File: config.mk
export PLATFORM = asap7
export DESIGN_NAME = bicubic_fetch_flat
export DESIGN_NICKNAME = d
export VERILOG_FILES = /design/src/rtl/bicubic_fetch_if.sv /design/src/rtl/bicubic_fetch.sv /design/src/flat_wrapper.sv
export SDC_FILE = /design/constraint.sdc
export NUM_CORES = 1
export LEC_CHECK = 0
export BUFFER_PORTS_ARGS = -buffer_cell BUFx4_ASAP7_75t_R
export CORE_ASPECT_RATIO = 0.9
export CORE_MARGIN = 2
export CORE_UTILIZATION = 40
export CORNER = BC
export CTS_CLUSTER_DIAMETER = 10
export DETAILED_ROUTE_END_ITERATION = 6
export PLACE_DENSITY = 0.58
export SYNTH_ARGS = -nofsm -noshare
export SYNTH_HDL_FRONTEND = slang
export SYNTH_SLANG_ARGS = --single-unit
File: constraint.sdc
# times in ps, capacitances in fF
create_clock -name clk -period 820 [get_ports clk]
set_input_delay 164 -clock clk [delete_from_list [all_inputs] [get_ports clk]]
set_output_delay 164 -clock clk [all_outputs]
set_load 5 [all_outputs]
File: src/rtl/bicubic_fetch_if.sv
// Configuration, image-ROM port and window handshake bundle for bicubic_fetch.
// master: the fetch unit. slave: the job issuer / ROM / interpolation core side.
interface bicubic_fetch_if #(
  parameter int ADDR_W = 14
);
  logic              start;
  logic [6:0]        h0;
  logic [6:0]        v0;
  logic [4:0]        sw;
  logic [4:0]        sh;
  logic [5:0]        dw;
  logic [5:0]        dh;
  logic [ADDR_W-1:0] img_addr;
  logic              img_rd;
  logic [7:0]        img_data;
  logic              win_valid;
  logic              win_ready;
  logic [127:0]      win_pix;
  logic [31:0]       win_xh;
  logic [31:0]       win_xv;
  logic              busy;
  logic              done;

  modport master (
    input  start, h0, v0, sw, sh, dw, dh, img_data, win_ready,
    output img_addr, img_rd, win_valid, win_pix, win_xh, win_xv, busy, done
  );

  modport slave (
    output start, h0, v0, sw, sh, dw, dh, img_data, win_ready,
    input  img_addr, img_rd, win_valid, win_pix, win_xh, win_xv, busy, done
  );
endinterface

File: src/rtl/bicubic_fetch.sv
// Bicubic window fetcher: walks the destination grid in raster order, maps each
// pixel to a source coordinate (integer + Q0.8 fraction), reads the 4x4 source
// neighbourhood from the image ROM and builds the {1, t, t^2, t^3} power vectors.
// Optional feature: define BICUBIC_FETCH_CLAMP_EN to clamp neighbourhood indices
// to the source image bounds before address generation.
module bicubic_fetch #(
  parameter int SRC_W  = 100,
  parameter int SRC_H  = 100,
  parameter int ADDR_W = 14
) (
  input logic             clk,
  input logic             rst,
  bicubic_fetch_if.master bus
);

  typedef enum logic [2:0] {IDLE, STEP, DIV_Y, DIV_X, POW, FETCH, PRESENT} state_t;

`ifdef BICUBIC_FETCH_CLAMP_EN
  localparam logic [8:0] ROW_MAX = 9'(SRC_H - 1);
  localparam logic [8:0] COL_MAX = 9'(SRC_W - 1);
`endif

  state_t       state, state_nx;
  logic [4:0]   cnt;
  logic [6:0]   cfg_h0;
  logic [4:0]   cfg_sw, cfg_sh;
  logic [5:0]   cfg_dw, cfg_dh;
  logic [7:0]   col_idx, row_idx;
  logic [5:0]   col_rem, row_rem;
  logic [5:0]   col_cnt, row_cnt;
  logic [13:0]  div_p;
  logic [12:0]  div_dv;
  logic [7:0]   div_q;
  logic [7:0]   frac_x, frac_y, x2, y2;
  logic [127:0] win_pix;
  logic [31:0]  win_xh, win_xv;
  logic         done;

  // Derived step quantities (divisor D = size-1, step = window-1).
  logic [4:0]   sw_m1, sh_m1;
  logic [5:0]   dw_m1, dh_m1;
  logic         last_win;
  logic [6:0]   col_sum, row_sum, col_sub, row_sub;
  logic         col_wrap, row_wrap;

  assign sw_m1    = cfg_sw - 5'd1;
  assign sh_m1    = cfg_sh - 5'd1;
  assign dw_m1    = cfg_dw - 6'd1;
  assign dh_m1    = cfg_dh - 6'd1;
  assign last_win = (col_cnt == dw_m1) && (row_cnt == dh_m1);
  assign col_sum  = {1'b0, col_rem} + {2'b00, sw_m1};
  assign row_sum  = {1'b0, row_rem} + {2'b00, sh_m1};
  assign col_sub  = col_sum - {1'b0, dw_m1};
  assign row_sub  = row_sum - {1'b0, dh_m1};
  assign col_wrap = col_sum >= {1'b0, dw_m1};
  assign row_wrap = row_sum >= {1'b0, dh_m1};

  // State register.
  always_ff @(posedge clk or posedge rst) begin
    if (rst) state <= IDLE;
    else     state <= state_nx;
  end

  // Next-state decode.
  always_comb begin
    // NOTE: every always_comb output gets a default first so no path can infer a latch.
    state_nx = state;
    case (state)
      IDLE:    if (bus.start) state_nx = STEP;
      STEP:    state_nx = (col_cnt == 6'd0) ? DIV_Y : DIV_X;
      DIV_Y:   if (cnt == 5'd7) state_nx = DIV_X;
      DIV_X:   if (cnt == 5'd7) state_nx = POW;
      POW:     if (cnt == 5'd1) state_nx = FETCH;
      FETCH:   if (cnt == 5'd16) state_nx = PRESENT;
      PRESENT: if (bus.win_ready) state_nx = last_win ? IDLE : STEP;
      default: state_nx = IDLE;
    endcase
  end

  // Restoring divider step: shifted divisor D<<7 walks down one bit per cycle.
  logic [5:0]  div_d, div_rem;
  logic [13:0] div_pin, div_pnx;
  logic [12:0] div_dvin;
  logic        div_ge;
  always_comb begin
    div_d   = (state == DIV_Y) ? dh_m1 : dw_m1;
    div_rem = (state == DIV_Y) ? row_rem : col_rem;
    if (cnt == 5'd0) begin
      div_pin  = {div_rem, 8'd0} + {9'd0, div_d[5:1]};
      div_dvin = {div_d, 7'd0};
    end else begin
      div_pin  = div_p;
      div_dvin = div_dv;
    end
    // D = 0 leaves every quotient bit clear, so the fraction comes out zero.
    div_ge  = (div_d != 6'd0) && (div_pin >= {1'b0, div_dvin});
    div_pnx = div_ge ? (div_pin - {1'b0, div_dvin}) : div_pin;
  end

  // Power products, rounded back to Q0.8.
  logic [15:0] x_sq, y_sq, x_cu, y_cu;
  always_comb begin
    x_sq = {8'd0, frac_x} * {8'd0, frac_x} + 16'd128;
    y_sq = {8'd0, frac_y} * {8'd0, frac_y} + 16'd128;
    x_cu = {8'd0, x2} * {8'd0, frac_x} + 16'd128;
    y_cu = {8'd0, y2} * {8'd0, frac_y} + 16'd128;
  end

  // ROM address of neighbourhood element cnt; indices carry a +1 offset so -1 is representable.
  logic [8:0] row_p1, col_p1, row_a, col_a;
  always_comb begin
    row_p1 = {1'b0, row_idx} + {7'd0, cnt[3:2]};
    col_p1 = {1'b0, col_idx} + {7'd0, cnt[1:0]};
`ifdef BICUBIC_FETCH_CLAMP_EN
    row_a = (row_p1 == 9'd0) ? 9'd0 : row_p1 - 9'd1;
    col_a = (col_p1 == 9'd0) ? 9'd0 : col_p1 - 9'd1;
    if (row_a > ROW_MAX) row_a = ROW_MAX;
    if (col_a > COL_MAX) col_a = COL_MAX;
`else
    row_a = row_p1 - 9'd1;
    col_a = col_p1 - 9'd1;
`endif
    bus.img_rd   = (state == FETCH) && !cnt[4];
    bus.img_addr = bus.img_rd ? ADDR_W'(int'(row_a) * SRC_W + int'(col_a)) : '0;
  end

  assign bus.busy      = (state != IDLE);
  assign bus.win_valid = (state == PRESENT);
  assign bus.win_pix   = win_pix;
  assign bus.win_xh    = win_xh;
  assign bus.win_xv    = win_xv;
  assign bus.done      = done;

  // Datapath: grid walk, divider, powers, window capture and handshake bookkeeping.
  always_ff @(posedge clk or posedge rst) begin
    // NOTE: state is updated with non-blocking assignments so every register sees pre-edge values.
    if (rst) begin
      cnt <= '0;  cfg_h0 <= '0; cfg_sw <= '0; cfg_sh <= '0; cfg_dw <= '0; cfg_dh <= '0;
      col_idx <= '0; row_idx <= '0; col_rem <= '0; row_rem <= '0;
      col_cnt <= '0; row_cnt <= '0;
      div_p <= '0; div_dv <= '0; div_q <= '0;
      frac_x <= '0; frac_y <= '0; x2 <= '0; y2 <= '0;
      win_pix <= '0; win_xh <= '0; win_xv <= '0; done <= 1'b0;
    end else begin
      cnt  <= (state_nx != state) ? 5'd0 : cnt + 5'd1;
      done <= 1'b0;
      case (state)
        IDLE: if (bus.start) begin
          cfg_h0  <= bus.h0;  cfg_sw <= bus.sw; cfg_sh <= bus.sh;
          cfg_dw  <= bus.dw;  cfg_dh <= bus.dh;
          col_idx <= {1'b0, bus.h0}; row_idx <= {1'b0, bus.v0};
          col_rem <= '0; row_rem <= '0; col_cnt <= '0; row_cnt <= '0;
        end
        STEP: if (col_cnt == 6'd0) begin
          col_idx <= {1'b0, cfg_h0};
          col_rem <= '0;
          if (row_cnt != 6'd0) begin
            row_rem <= row_wrap ? row_sub[5:0] : row_sum[5:0];
            if (row_wrap) row_idx <= row_idx + 8'd1;
          end
        end else begin
          // sw <= dw keeps the remainder below 2*D, so one subtraction suffices.
          col_rem <= col_wrap ? col_sub[5:0] : col_sum[5:0];
          if (col_wrap) col_idx <= col_idx + 8'd1;
        end
        DIV_Y, DIV_X: begin
          div_p  <= div_pnx;
          div_dv <= div_dvin >> 1;
          div_q  <= {div_q[6:0], div_ge};
          if (cnt == 5'd7) begin
            if (state == DIV_Y) frac_y <= {div_q[6:0], div_ge};
            else                frac_x <= {div_q[6:0], div_ge};
          end
        end
        POW: if (cnt == 5'd0) begin
          x2 <= x_sq[15:8];
          y2 <= y_sq[15:8];
        end else begin
          win_xh <= {8'hFF, frac_x, x2, x_cu[15:8]};
          win_xv <= {8'hFF, frac_y, y2, y_cu[15:8]};
        end
        FETCH: if (cnt != 5'd0) begin
          win_pix[{cnt[3:0] - 4'd1, 3'b000} +: 8] <= bus.img_data;
        end
        PRESENT: if (bus.win_ready) begin
          if (col_cnt == dw_m1) begin
            col_cnt <= '0;
            row_cnt <= row_cnt + 6'd1;
          end else begin
            col_cnt <= col_cnt + 6'd1;
          end
          if (last_win) done <= 1'b1;
        end
        default: ;
      endcase
    end
  end

endmodule
File: src/flat_wrapper.sv
// flat-port wrapper written by rule: the top's interface ports become plain ports
module bicubic_fetch_flat 
#(
  parameter int SRC_W  = 100,
  parameter int SRC_H  = 100,
  parameter int ADDR_W = 14
)
  (clk, rst, bus_start, bus_h0, bus_v0, bus_sw, bus_sh, bus_dw, bus_dh, bus_img_data, bus_win_ready, bus_img_addr, bus_img_rd, bus_win_valid, bus_win_pix, bus_win_xh, bus_win_xv, bus_busy, bus_done);
  bicubic_fetch_if #(.ADDR_W(ADDR_W)) bus_i ();
  input logic clk;
  input logic rst;
  input wire logic [$bits(bus_i.start)-1:0] bus_start;
  input wire logic [$bits(bus_i.h0)-1:0] bus_h0;
  input wire logic [$bits(bus_i.v0)-1:0] bus_v0;
  input wire logic [$bits(bus_i.sw)-1:0] bus_sw;
  input wire logic [$bits(bus_i.sh)-1:0] bus_sh;
  input wire logic [$bits(bus_i.dw)-1:0] bus_dw;
  input wire logic [$bits(bus_i.dh)-1:0] bus_dh;
  input wire logic [$bits(bus_i.img_data)-1:0] bus_img_data;
  input wire logic [$bits(bus_i.win_ready)-1:0] bus_win_ready;
  output wire logic [$bits(bus_i.img_addr)-1:0] bus_img_addr;
  output wire logic [$bits(bus_i.img_rd)-1:0] bus_img_rd;
  output wire logic [$bits(bus_i.win_valid)-1:0] bus_win_valid;
  output wire logic [$bits(bus_i.win_pix)-1:0] bus_win_pix;
  output wire logic [$bits(bus_i.win_xh)-1:0] bus_win_xh;
  output wire logic [$bits(bus_i.win_xv)-1:0] bus_win_xv;
  output wire logic [$bits(bus_i.busy)-1:0] bus_busy;
  output wire logic [$bits(bus_i.done)-1:0] bus_done;
  assign bus_i.start = bus_start;
  assign bus_i.h0 = bus_h0;
  assign bus_i.v0 = bus_v0;
  assign bus_i.sw = bus_sw;
  assign bus_i.sh = bus_sh;
  assign bus_i.dw = bus_dw;
  assign bus_i.dh = bus_dh;
  assign bus_i.img_data = bus_img_data;
  assign bus_i.win_ready = bus_win_ready;
  assign bus_img_addr = bus_i.img_addr;
  assign bus_img_rd = bus_i.img_rd;
  assign bus_win_valid = bus_i.win_valid;
  assign bus_win_pix = bus_i.win_pix;
  assign bus_win_xh = bus_i.win_xh;
  assign bus_win_xv = bus_i.win_xv;
  assign bus_busy = bus_i.busy;
  assign bus_done = bus_i.done;
  bicubic_fetch #(.SRC_W(SRC_W), .SRC_H(SRC_H), .ADDR_W(ADDR_W)) u_core (.clk(clk), .rst(rst), .bus(bus_i));
endmodule
==> flow_summary.toml, run 1 <==
[logic_synthesis]
synthXorXnorAreaFrac = 0.1023
synth-main-ff-cell = "DFFASRHQNx1"
syn-instance-count = 2876
synthAdderAreaFrac = 0.08523
ys_seq_area_frac = 0.3260
async_flop_share = 1.000
synth_warnings = 1
postSynthAreaPerCell_sq_um = 0.1294
yosysUniqueCellTypes = 47
synth-seq-cells = 320
synth_compound_area_frac = 0.1737
synth-simple-area-share = 0.2232
synth_comb_area_leader = "simple AND/OR/NAND/NOR gates"
synth.cell_area_sq_um = 372.1

[setup_path]
timing.rr.start = "u_core.frac_y[4]"
critical_path_class = "flip-flop to primary output"
crit_cells = 21
critPathMaxFanout = 10
critPathLaunchType = "flip-flop"
critPathArrivalTime_ps = 622
max_stage_delay_ps = 69
worstSetupStartpoint = "u_core.row_idx[1]"
path_buf_inv = 4
r2r_setup_slack_ps = 216
crit_family = "XOR/XNOR gates"
r2r_end = "u_core.bus.win_xv[3]"
rr_worst_depth = 18
timing.critical_path.mode_cell = "XNOR2x2"
crit_end = "bus_img_addr[13]"
worstPathRequired_ps = 656
slowest_stage = "DFFASRHQNx1"
path_cells = "XNOR2x2 > AND2x4 > FAx1 > XNOR2x2 > XNOR2x2 > XNOR2x2 > XNOR2x2 > FAx1 > BUFx3 > BUFx3 > INVx1 > OAI21x1 > AO31x2 > MAJx2 > MAJx2 > XNOR2x1 > OR3x1 > OA21x2 > XOR2x2 > AND2x4 > BUFx4"
crit_path_end_kind = "primary output"

[placed_design]
place.port_buffers = 257
post-place-cells = 3531
globalplace.congestion = 0.5906
dpl.hpwl_um = 6571

[die]
die_h_um = 32.93
num_io_pins = 258
core.rowCount = 106
initial_utilization = 0.4053
chipWidth_um = 36.15
coreArea_sq_um = 918.0
die_area_sq_um = 1190

[sta]
drv_slew = 0
worstMarginPinSlew_ps = 259.8
setup-violations-final = 0
hold_violations = 0
period_share = 0.9586
final.min_clock_period_ps = 786.0
fin_tns_setup_ps = 0
maxSlewHeadroom = 0.1881
fmax_mhz = 1272
finClkSkew_ps = 9.462
grt_setup_unrepaired = "no"

[outcome]
status = "finished, final reports clean"

[global_routing]
grt_pass1_vias = 24070
grt_pass1_wl_um = 13280
grt-ovfl-total = 0
grt_use_total = 0.08428
grt_max_degree = 92

[pwr]
sw_frac_of_total = 0.4516
p_leak_nw = 252.2
power_density_nw_per_um2 = 12830
p_clk_frac = 0.108
power_mw = 5.379
ir_drop_mv = 6.731
comb_power_share = 0.727
p_seq_frac = 0.165
p_switching_mw = 2.429
internal_power_mw = 2.950

[clock_tree]
htree_levels = 1
cts.sinks = 320
cts_buffer_depth = 3
clkTransAtPathRegs_ps = 13
cts_root_buf = "BUFx8"
cts_tree = "done"
cts_hold_buffers = 0
clk_latency_ps = 77
cts_resized = 0
cts_setup_buffers = 4
numCtsBuffers = 25

[route]
avgRoutedWirePerCell_um = 2.390
ant_nets = 0
drt_first_pass_iters = 4
drc_errors = 0
routed_wl_um = 8557
drt-initial-drc-count = 675
num_vias = 26360
viasPerCell = 7.362

[worst_hold_path]
hold_depth = 1
hp-class = "flip-flop to flip-flop"

[final_layout]
mostFrequentLayoutCells = "415 x INVx1, 320 x DFFASRHQNx1, 320 x TIEHIx1"
drive_gt1_frac = 0.3205
fill_cells = 4719
syn2layout_area_growth_pct = 12.70
final_cells = 3580
final_common_cell = "INVx1"
diodes = 0
fin_nets = 3455

[flow_run]
cap_violations = 0
power groups by stage:
stage,Combinational (mW),Clock [mW],Sequential [mW]
floorplan,3.76,0,0.739
global placement,3.84,0,0.892
detailed placement,3.87,0,0.895
CTS,3.92,0.591,0.885
global route,4.06,0.611,0.899
finish,3.91,0.584,0.886
metrics by stage:
| stage | cell area [sq um] | worst slack (ps) | hold slack, ps | util |
|---|---|---|---|---|
| after detailed placement | 406.4 | 47.48 | 37.65 | 0.4427 |
| after CTS | 419.3 | 28.98 | 38.11 | 0.4568 |
| after global placement | 406.4 | 53.61 | 37.17 | 0.4427 |
| after global routing | 419.3 | 12.31 | 39.91 | 0.4568 |
| final | 419.3 | 33.96 | 37.92 | 0.4568 |
| after floorplan | 386.0 | 44.10 | 36.03 | - |
worst min-delay path by stage:
| stage | startpoint | to |
|---|---|---|
| 4_1_cts | u_core.bus.win_xv[24] | u_core.bus.win_xv[24] |
| 3_5_place_dp | u_core.bus.win_xv[24] | u_core.bus.win_xv[24] |
| 6_report | u_core.bus.win_xv[24] | u_core.bus.win_xv[24] |
| 2_1_floorplan | u_core.bus.win_xv[24] | u_core.bus.win_xv[24] |
| 3_3_place_gp | u_core.bus.win_xv[24] | u_core.bus.win_xv[24] |
| 5_1_grt | u_core.bus.win_xv[24] | u_core.bus.win_xv[24] |
cells in the mapped netlist (3+ instances only):
cell         instances  area [sq um]
AO221x1             10         1.458
BUFx2              190         13.85
AOI22x1              3        0.4374
OR4x1               31         3.164
AO32x1              15         1.750
AND4x1              47         4.797
NAND2x1            192         16.80
FAx1               111         22.66
OR2x2               74         6.474
BUFx6f               3        0.4374
AND2x2             105         9.185
AOI211x1             6         1.050
BUFx3                7        0.6124
AOI21x1             40         4.666
XNOR2x2            178         28.55
XOR2x2              55         8.821
OA22x2               7         1.021
OAI22x1             11         1.604
AO31x2               7         1.633
OR3x1               91         7.961
AO22x1               7        0.9185
MAJx2               69         9.054
OA211x2             38         4.432
AND3x1              98         8.573
OA31x2              11         2.406
NOR3x1               5        0.8019
OA21x2             183         18.68
INVx1              416         18.20
XNOR2x1              4        0.6998
OR5x1               14         1.633
OAI21x1             33         3.849
AO21x1             223         19.51
NAND3x1              5        0.8019
DFFASRHQNx1        320         121.3
AND5x1               6        0.6998
NOR2x1             247         21.61
per-layer routing:
layer | wire [um] | track usage | vias to the layer above
M7 | 0 | 0 | -
M5 | 257 | 0.01502 | 2
M3 | 4411 | 0.1816 | 1403
M6 | 0 | 0 | 0
M4 | 605 | 0.01656 | 249
M1 | - | - | 9561
M2 | 3282 | 0.1945 | 15140
state kept, by name, summed over array words and instances, names as in the netlist, 7 cells and up:
register,count
u_core.bus.win_pix,128
u_core.bus.win_xh,24
u_core.bus.win_xv,25
u_core.cfg_h0,7
u_core.col_idx,8
u_core.div_dv,12
u_core.div_p,14
u_core.div_q,7
u_core.frac_x,8
u_core.frac_y,8
u_core.row_idx,8
u_core.x2,8
u_core.y2,8
area by class of cell:
cell class,count,area [sq um],share of cell area
Tap cell,266,7.757,0.01850
Sequential cell,320,121.3,0.2893
Timing Repair Buffer,275,27.92,0.06659
Tie cell,320,14.00,0.03338
Multi-Input combinational cell,1937,217.5,0.5187
Clock inverter,17,4.476,0.01067
Clock buffer,28,8.063,0.01923
Inverter,417,18.28,0.04360
logic make-up (layout without fill, tap and decap cells):
logic type	Yosys count	after routing
other	1	320
adders and majority gates	180	180
buffers and inverters	618	737
xor gates and xnor gates	237	237
DFF	320	320
AOI/OAI and AO/OA	601	601
and+or+nand+nor	919	919
worst reg2reg max path: stages (launching register included):
cell	delay, ps
DFFASRHQNx1	108
NOR2x1	42
MAJx2	29
FAx1	80
OA211x2	52
OA21x2	18
OR4x1	38
FAx1	30
INVx1	17
NOR2x1	12
AND3x1	23
OR3x1	15
NOR2x1	10
FAx1	25
MAJx2	27
MAJx2	18
XNOR2x2	21
AND2x2	14
AO21x1	11
Power figures use the tool's default switching activity.
==> inputs of run 2 (changes only) <==
ABC_AREA = 1   (was not set)
GPL_TIMING_DRIVEN = 0   (was not set)
HOLD_SLACK_MARGIN = 12.0   (was not set)
==> flow_summary.toml, run 2 <==
[outcome]
status = "finished, final reports clean"

[setup_path]
slowest_stage = "DFFASRHQNx1"
max_stage_delay_ps = 66
path_cells = "XOR2x2 > NOR2x2 > FAx1 > BUFx3 > INVx1 > XOR2x2 > XOR2x2 > FAx1 > BUFx3 > FAx1 > FAx1 > AOI21x1 > INVx1 > NOR2x2 > NAND2x2 > NOR2x1 > OAI21x1 > AOI21x1 > BUFx4"
critPathLaunchType = "flip-flop"
path_buf_inv = 5
crit_family = "adder cells"
rr_worst_depth = 20
worstPathRequired_ps = 656
critPathArrivalTime_ps = 620
timing.critical_path.mode_cell = "FAx1"
critPathMaxFanout = 5
crit_cells = 19
crit_path_end_kind = "primary output"
critical_path_class = "flip-flop to primary output"

[die]
initial_utilization = 0.4059
core.rowCount = 106
die_h_um = 32.98
coreArea_sq_um = 919.6
chipWidth_um = 36.20
num_io_pins = 258
die_area_sq_um = 1194

[global_routing]
grt_pass1_vias = 24010
grt_use_total = 0.08965
grt_pass1_wl_um = 13730
grt_max_degree = 57
grt-ovfl-total = 0

[logic_synthesis]
syn-instance-count = 3024
postSynthAreaPerCell_sq_um = 0.1234
synth_top_cell_by_area = "DFFASRHQNx1"
synth_warnings = 1
netlist_top_cells_count = "570 x INVx1, 411 x NOR2x1, 350 x AO21x1"
synth.cell_area_sq_um = 373.3
synth-main-ff-cell = "DFFASRHQNx1"
synth_top_area_share = 0.3250
async_flop_share = 1.000
synth-seq-cells = 320
synth.area.top_cells = "DFFASRHQNx1 32%, NOR2x1 9.6%, AO21x1 8.2%"
yosysUniqueCellTypes = 47
synth.most_common_cell = "INVx1"
ys_seq_area_frac = 0.3250

[clock_tree]
numCtsBuffers = 22
cts_buffer_depth = 3
clk_latency_ps = 75
cts_root_buf = "BUFx8"
clkTransAtPathRegs_ps = 16
cts_resized = 0
cts.sinks = 320
cts_tree = "done"
htree_levels = 1

[placed_design]
dpl.hpwl_um = 7233
postPlaceCellArea_sq_um = 423.0
globalplace.congestion = 0.5665
place.port_buffers = 255

[final_layout]
top_regs = "u_core.bus.win_pix (128), u_core.bus.win_xv (25), u_core.bus.win_xh (24)"
diodes = 0
drive_gt1_frac = 0.2538
fin_nets = 3790
syn2layout_area_growth_pct = 16.11
largest_reg_flops = 128
largest-register = "u_core.bus.win_pix"
final_area_sq_um = 433.4
mostFrequentLayoutCells = "569 x INVx1, 411 x NOR2x1, 350 x AO21x1"
final_common_cell = "INVx1"

[flow_run]
cap_violations = 0

[sta]
hold_violations = 0
finClkSkew_ps = 10.36
period_share = 0.9562
fin_tns_setup_ps = 0
setup-violations-final = 0
grt_setup_unrepaired = "no"
maxSlewHeadroom = 0.6086
fmax_mhz = 1275
drv_slew = 0
worstMarginPinSlew_ps = 125.2
final.min_clock_period_ps = 784.1

[pwr]
internal_power_mw = 2.648
comb_power_share = 0.768
p_leak_nw = 252.1
ir_drop_mv = 9.109
p_switching_mw = 2.708
sw_frac_of_total = 0.5055
p_seq_frac = 0.133
p_clk_frac = 0.098
power_density_nw_per_um2 = 12360

[route]
routed_wl_um = 9027
ant_nets = 0
drt_first_pass_iters = 4
avgRoutedWirePerCell_um = 2.308
num_vias = 26640
drc_errors = 0
viasPerCell = 6.811
drt-initial-drc-count = 651

[worst_hold_path]
hp-class = "flip-flop to flip-flop"
hold_depth = 1
-- run 2: cell count changes in the layout (fill, tap and decap cells not counted), moves of 44 or more --
| cell | before | now |
|---|---|---|
| AO21x1 | 223 | 350 |
| INVx1 | 415 | 569 |
| NAND2x1 | 191 | 147 |
| OA21x2 | 183 | 61 |
| NOR2x1 | 247 | 411 |
| AND3x1 | 98 | 180 |
| OR3x1 | 90 | 3 |
| BUFx2 | 1 | 147 |
| XOR2x2 | 55 | 177 |
| XNOR2x2 | 178 | 37 |
| OR2x2 | 74 | 11 |
| OAI21x1 | 33 | 91 |
| MAJx2 | 69 | 11 |
-- run 2: power groups by stage --
stage	registers (mW)	clock network [mW]	logic, mW
2_1_floorplan	0.726	0	3.69
3_3_place_gp	0.743	0	4.07
3_5_place_dp	0.726	0	4.09
4_1_cts	0.716	0.533	4.13
5_1_grt	0.721	0.551	4.32
6_report	0.715	0.526	4.12
-- run 2: final timing paths --
path                       slack [ps]                endpoint        startpoint
max                                36        bus_img_addr[13]     u_core.cnt[3]
min                                38        u_core.div_p[13]  u_core.div_p[13]
max reg2reg                       231            u_core.x2[6]  u_core.frac_x[6]
min reg2reg                        38        u_core.div_p[13]  u_core.div_p[13]
max in group asynchronous         529  u_core.bus.win_pix[75]               rst
min in group asynchronous         109   u_core.bus.win_pix[5]               rst
-- run 2: repair_timing --
| action | in CTS | in global routing |
|---|---|---|
| hold buffers | 0 | 0 |
| setup buffers | 2 | 1 |
| endpoints found under the setup margin | 4 | 2 |
| pin swaps | 1 | 1 |
| cloned | 0 | 0 |
| endpoints found under the hold margin | 0 | 0 |
-- run 2: final cells by class --
class	count	area, sq um
Buffer	152	11.56
Clock buffer	29	7.698
Clock inverter	9	2.493
Fill cell	5073	486.1
Inverter	580	25.63
Multi-Input combinational cell	1971	214.8
Sequential cell	320	121.3
Tap cell	266	7.757
Tie cell	320	14.00
Timing Repair Buffer	264	28.21
-- run 2: worst reg2reg max path, stage delays in order, from the launching register on --
cell and delay [ps]:
DFFASRHQNx1 40, BUFx2 27, BUFx2 38, NOR2x1 29, FAx1 47, INVx1 14, FAx1 44, FAx1 59
FAx1 60, INVx1 12, OA21x2 17, AO32x1 18, INVx1 10, FAx1 23, AO21x1 23, MAJx2 22
AO221x1 22, OAI21x1 13, FAx1 20, XNOR2x2 24, AO21x1 13
-- run 2: cells by family (layout without fill, tap and decap cells) --
| family | count (synthesis) | count (layout) | share of synthesized area |
|---|---|---|---|
| compound gates | 673 | 673 | 0.1843 |
| fa+ha+maj | 122 | 122 | 0.06456 |
| flops | 320 | 320 | 0.3250 |
| xor+xnor | 215 | 215 | 0.09241 |
| simple gates | 961 | 961 | 0.2341 |
| other cells | 1 | 320 | 0.0001172 |
| buf+inv | 732 | 1034 | 0.09956 |
-- run 2: per-layer routing --
| layer | global-route usage | part of all wire | vias to the layer above | wire length, um |
|---|---|---|---|---|
| M7 | 0 | 0 | - | 0 |
| M6 | 0 | 0 | 0 | 0 |
| M5 | 0.01400 | 0.027 | 0 | 245 |
| M4 | 0.01818 | 0.073 | 207 | 655 |
| M3 | 0.1859 | 0.49 | 1171 | 4455 |
| M2 | 0.2166 | 0.41 | 15100 | 3670 |
| M1 | - | - | 10160 | - |
-- run 2: per-stage QoR --
step	instances	total power [mW]	setup slack (ps)	util	hold slack (ps)
final	3911	5.356	35.94	0.4713	38.50
after global routing	3911	5.593	5.148	0.4713	38.68
after CTS	3910	5.377	14.38	0.4713	38.16
after detailed placement	3870	4.815	46.97	0.4600	37.98
after global placement	3864	4.810	-218.8	0.4579	37.44
after floorplan	3343	4.416	44.10	-	36.65
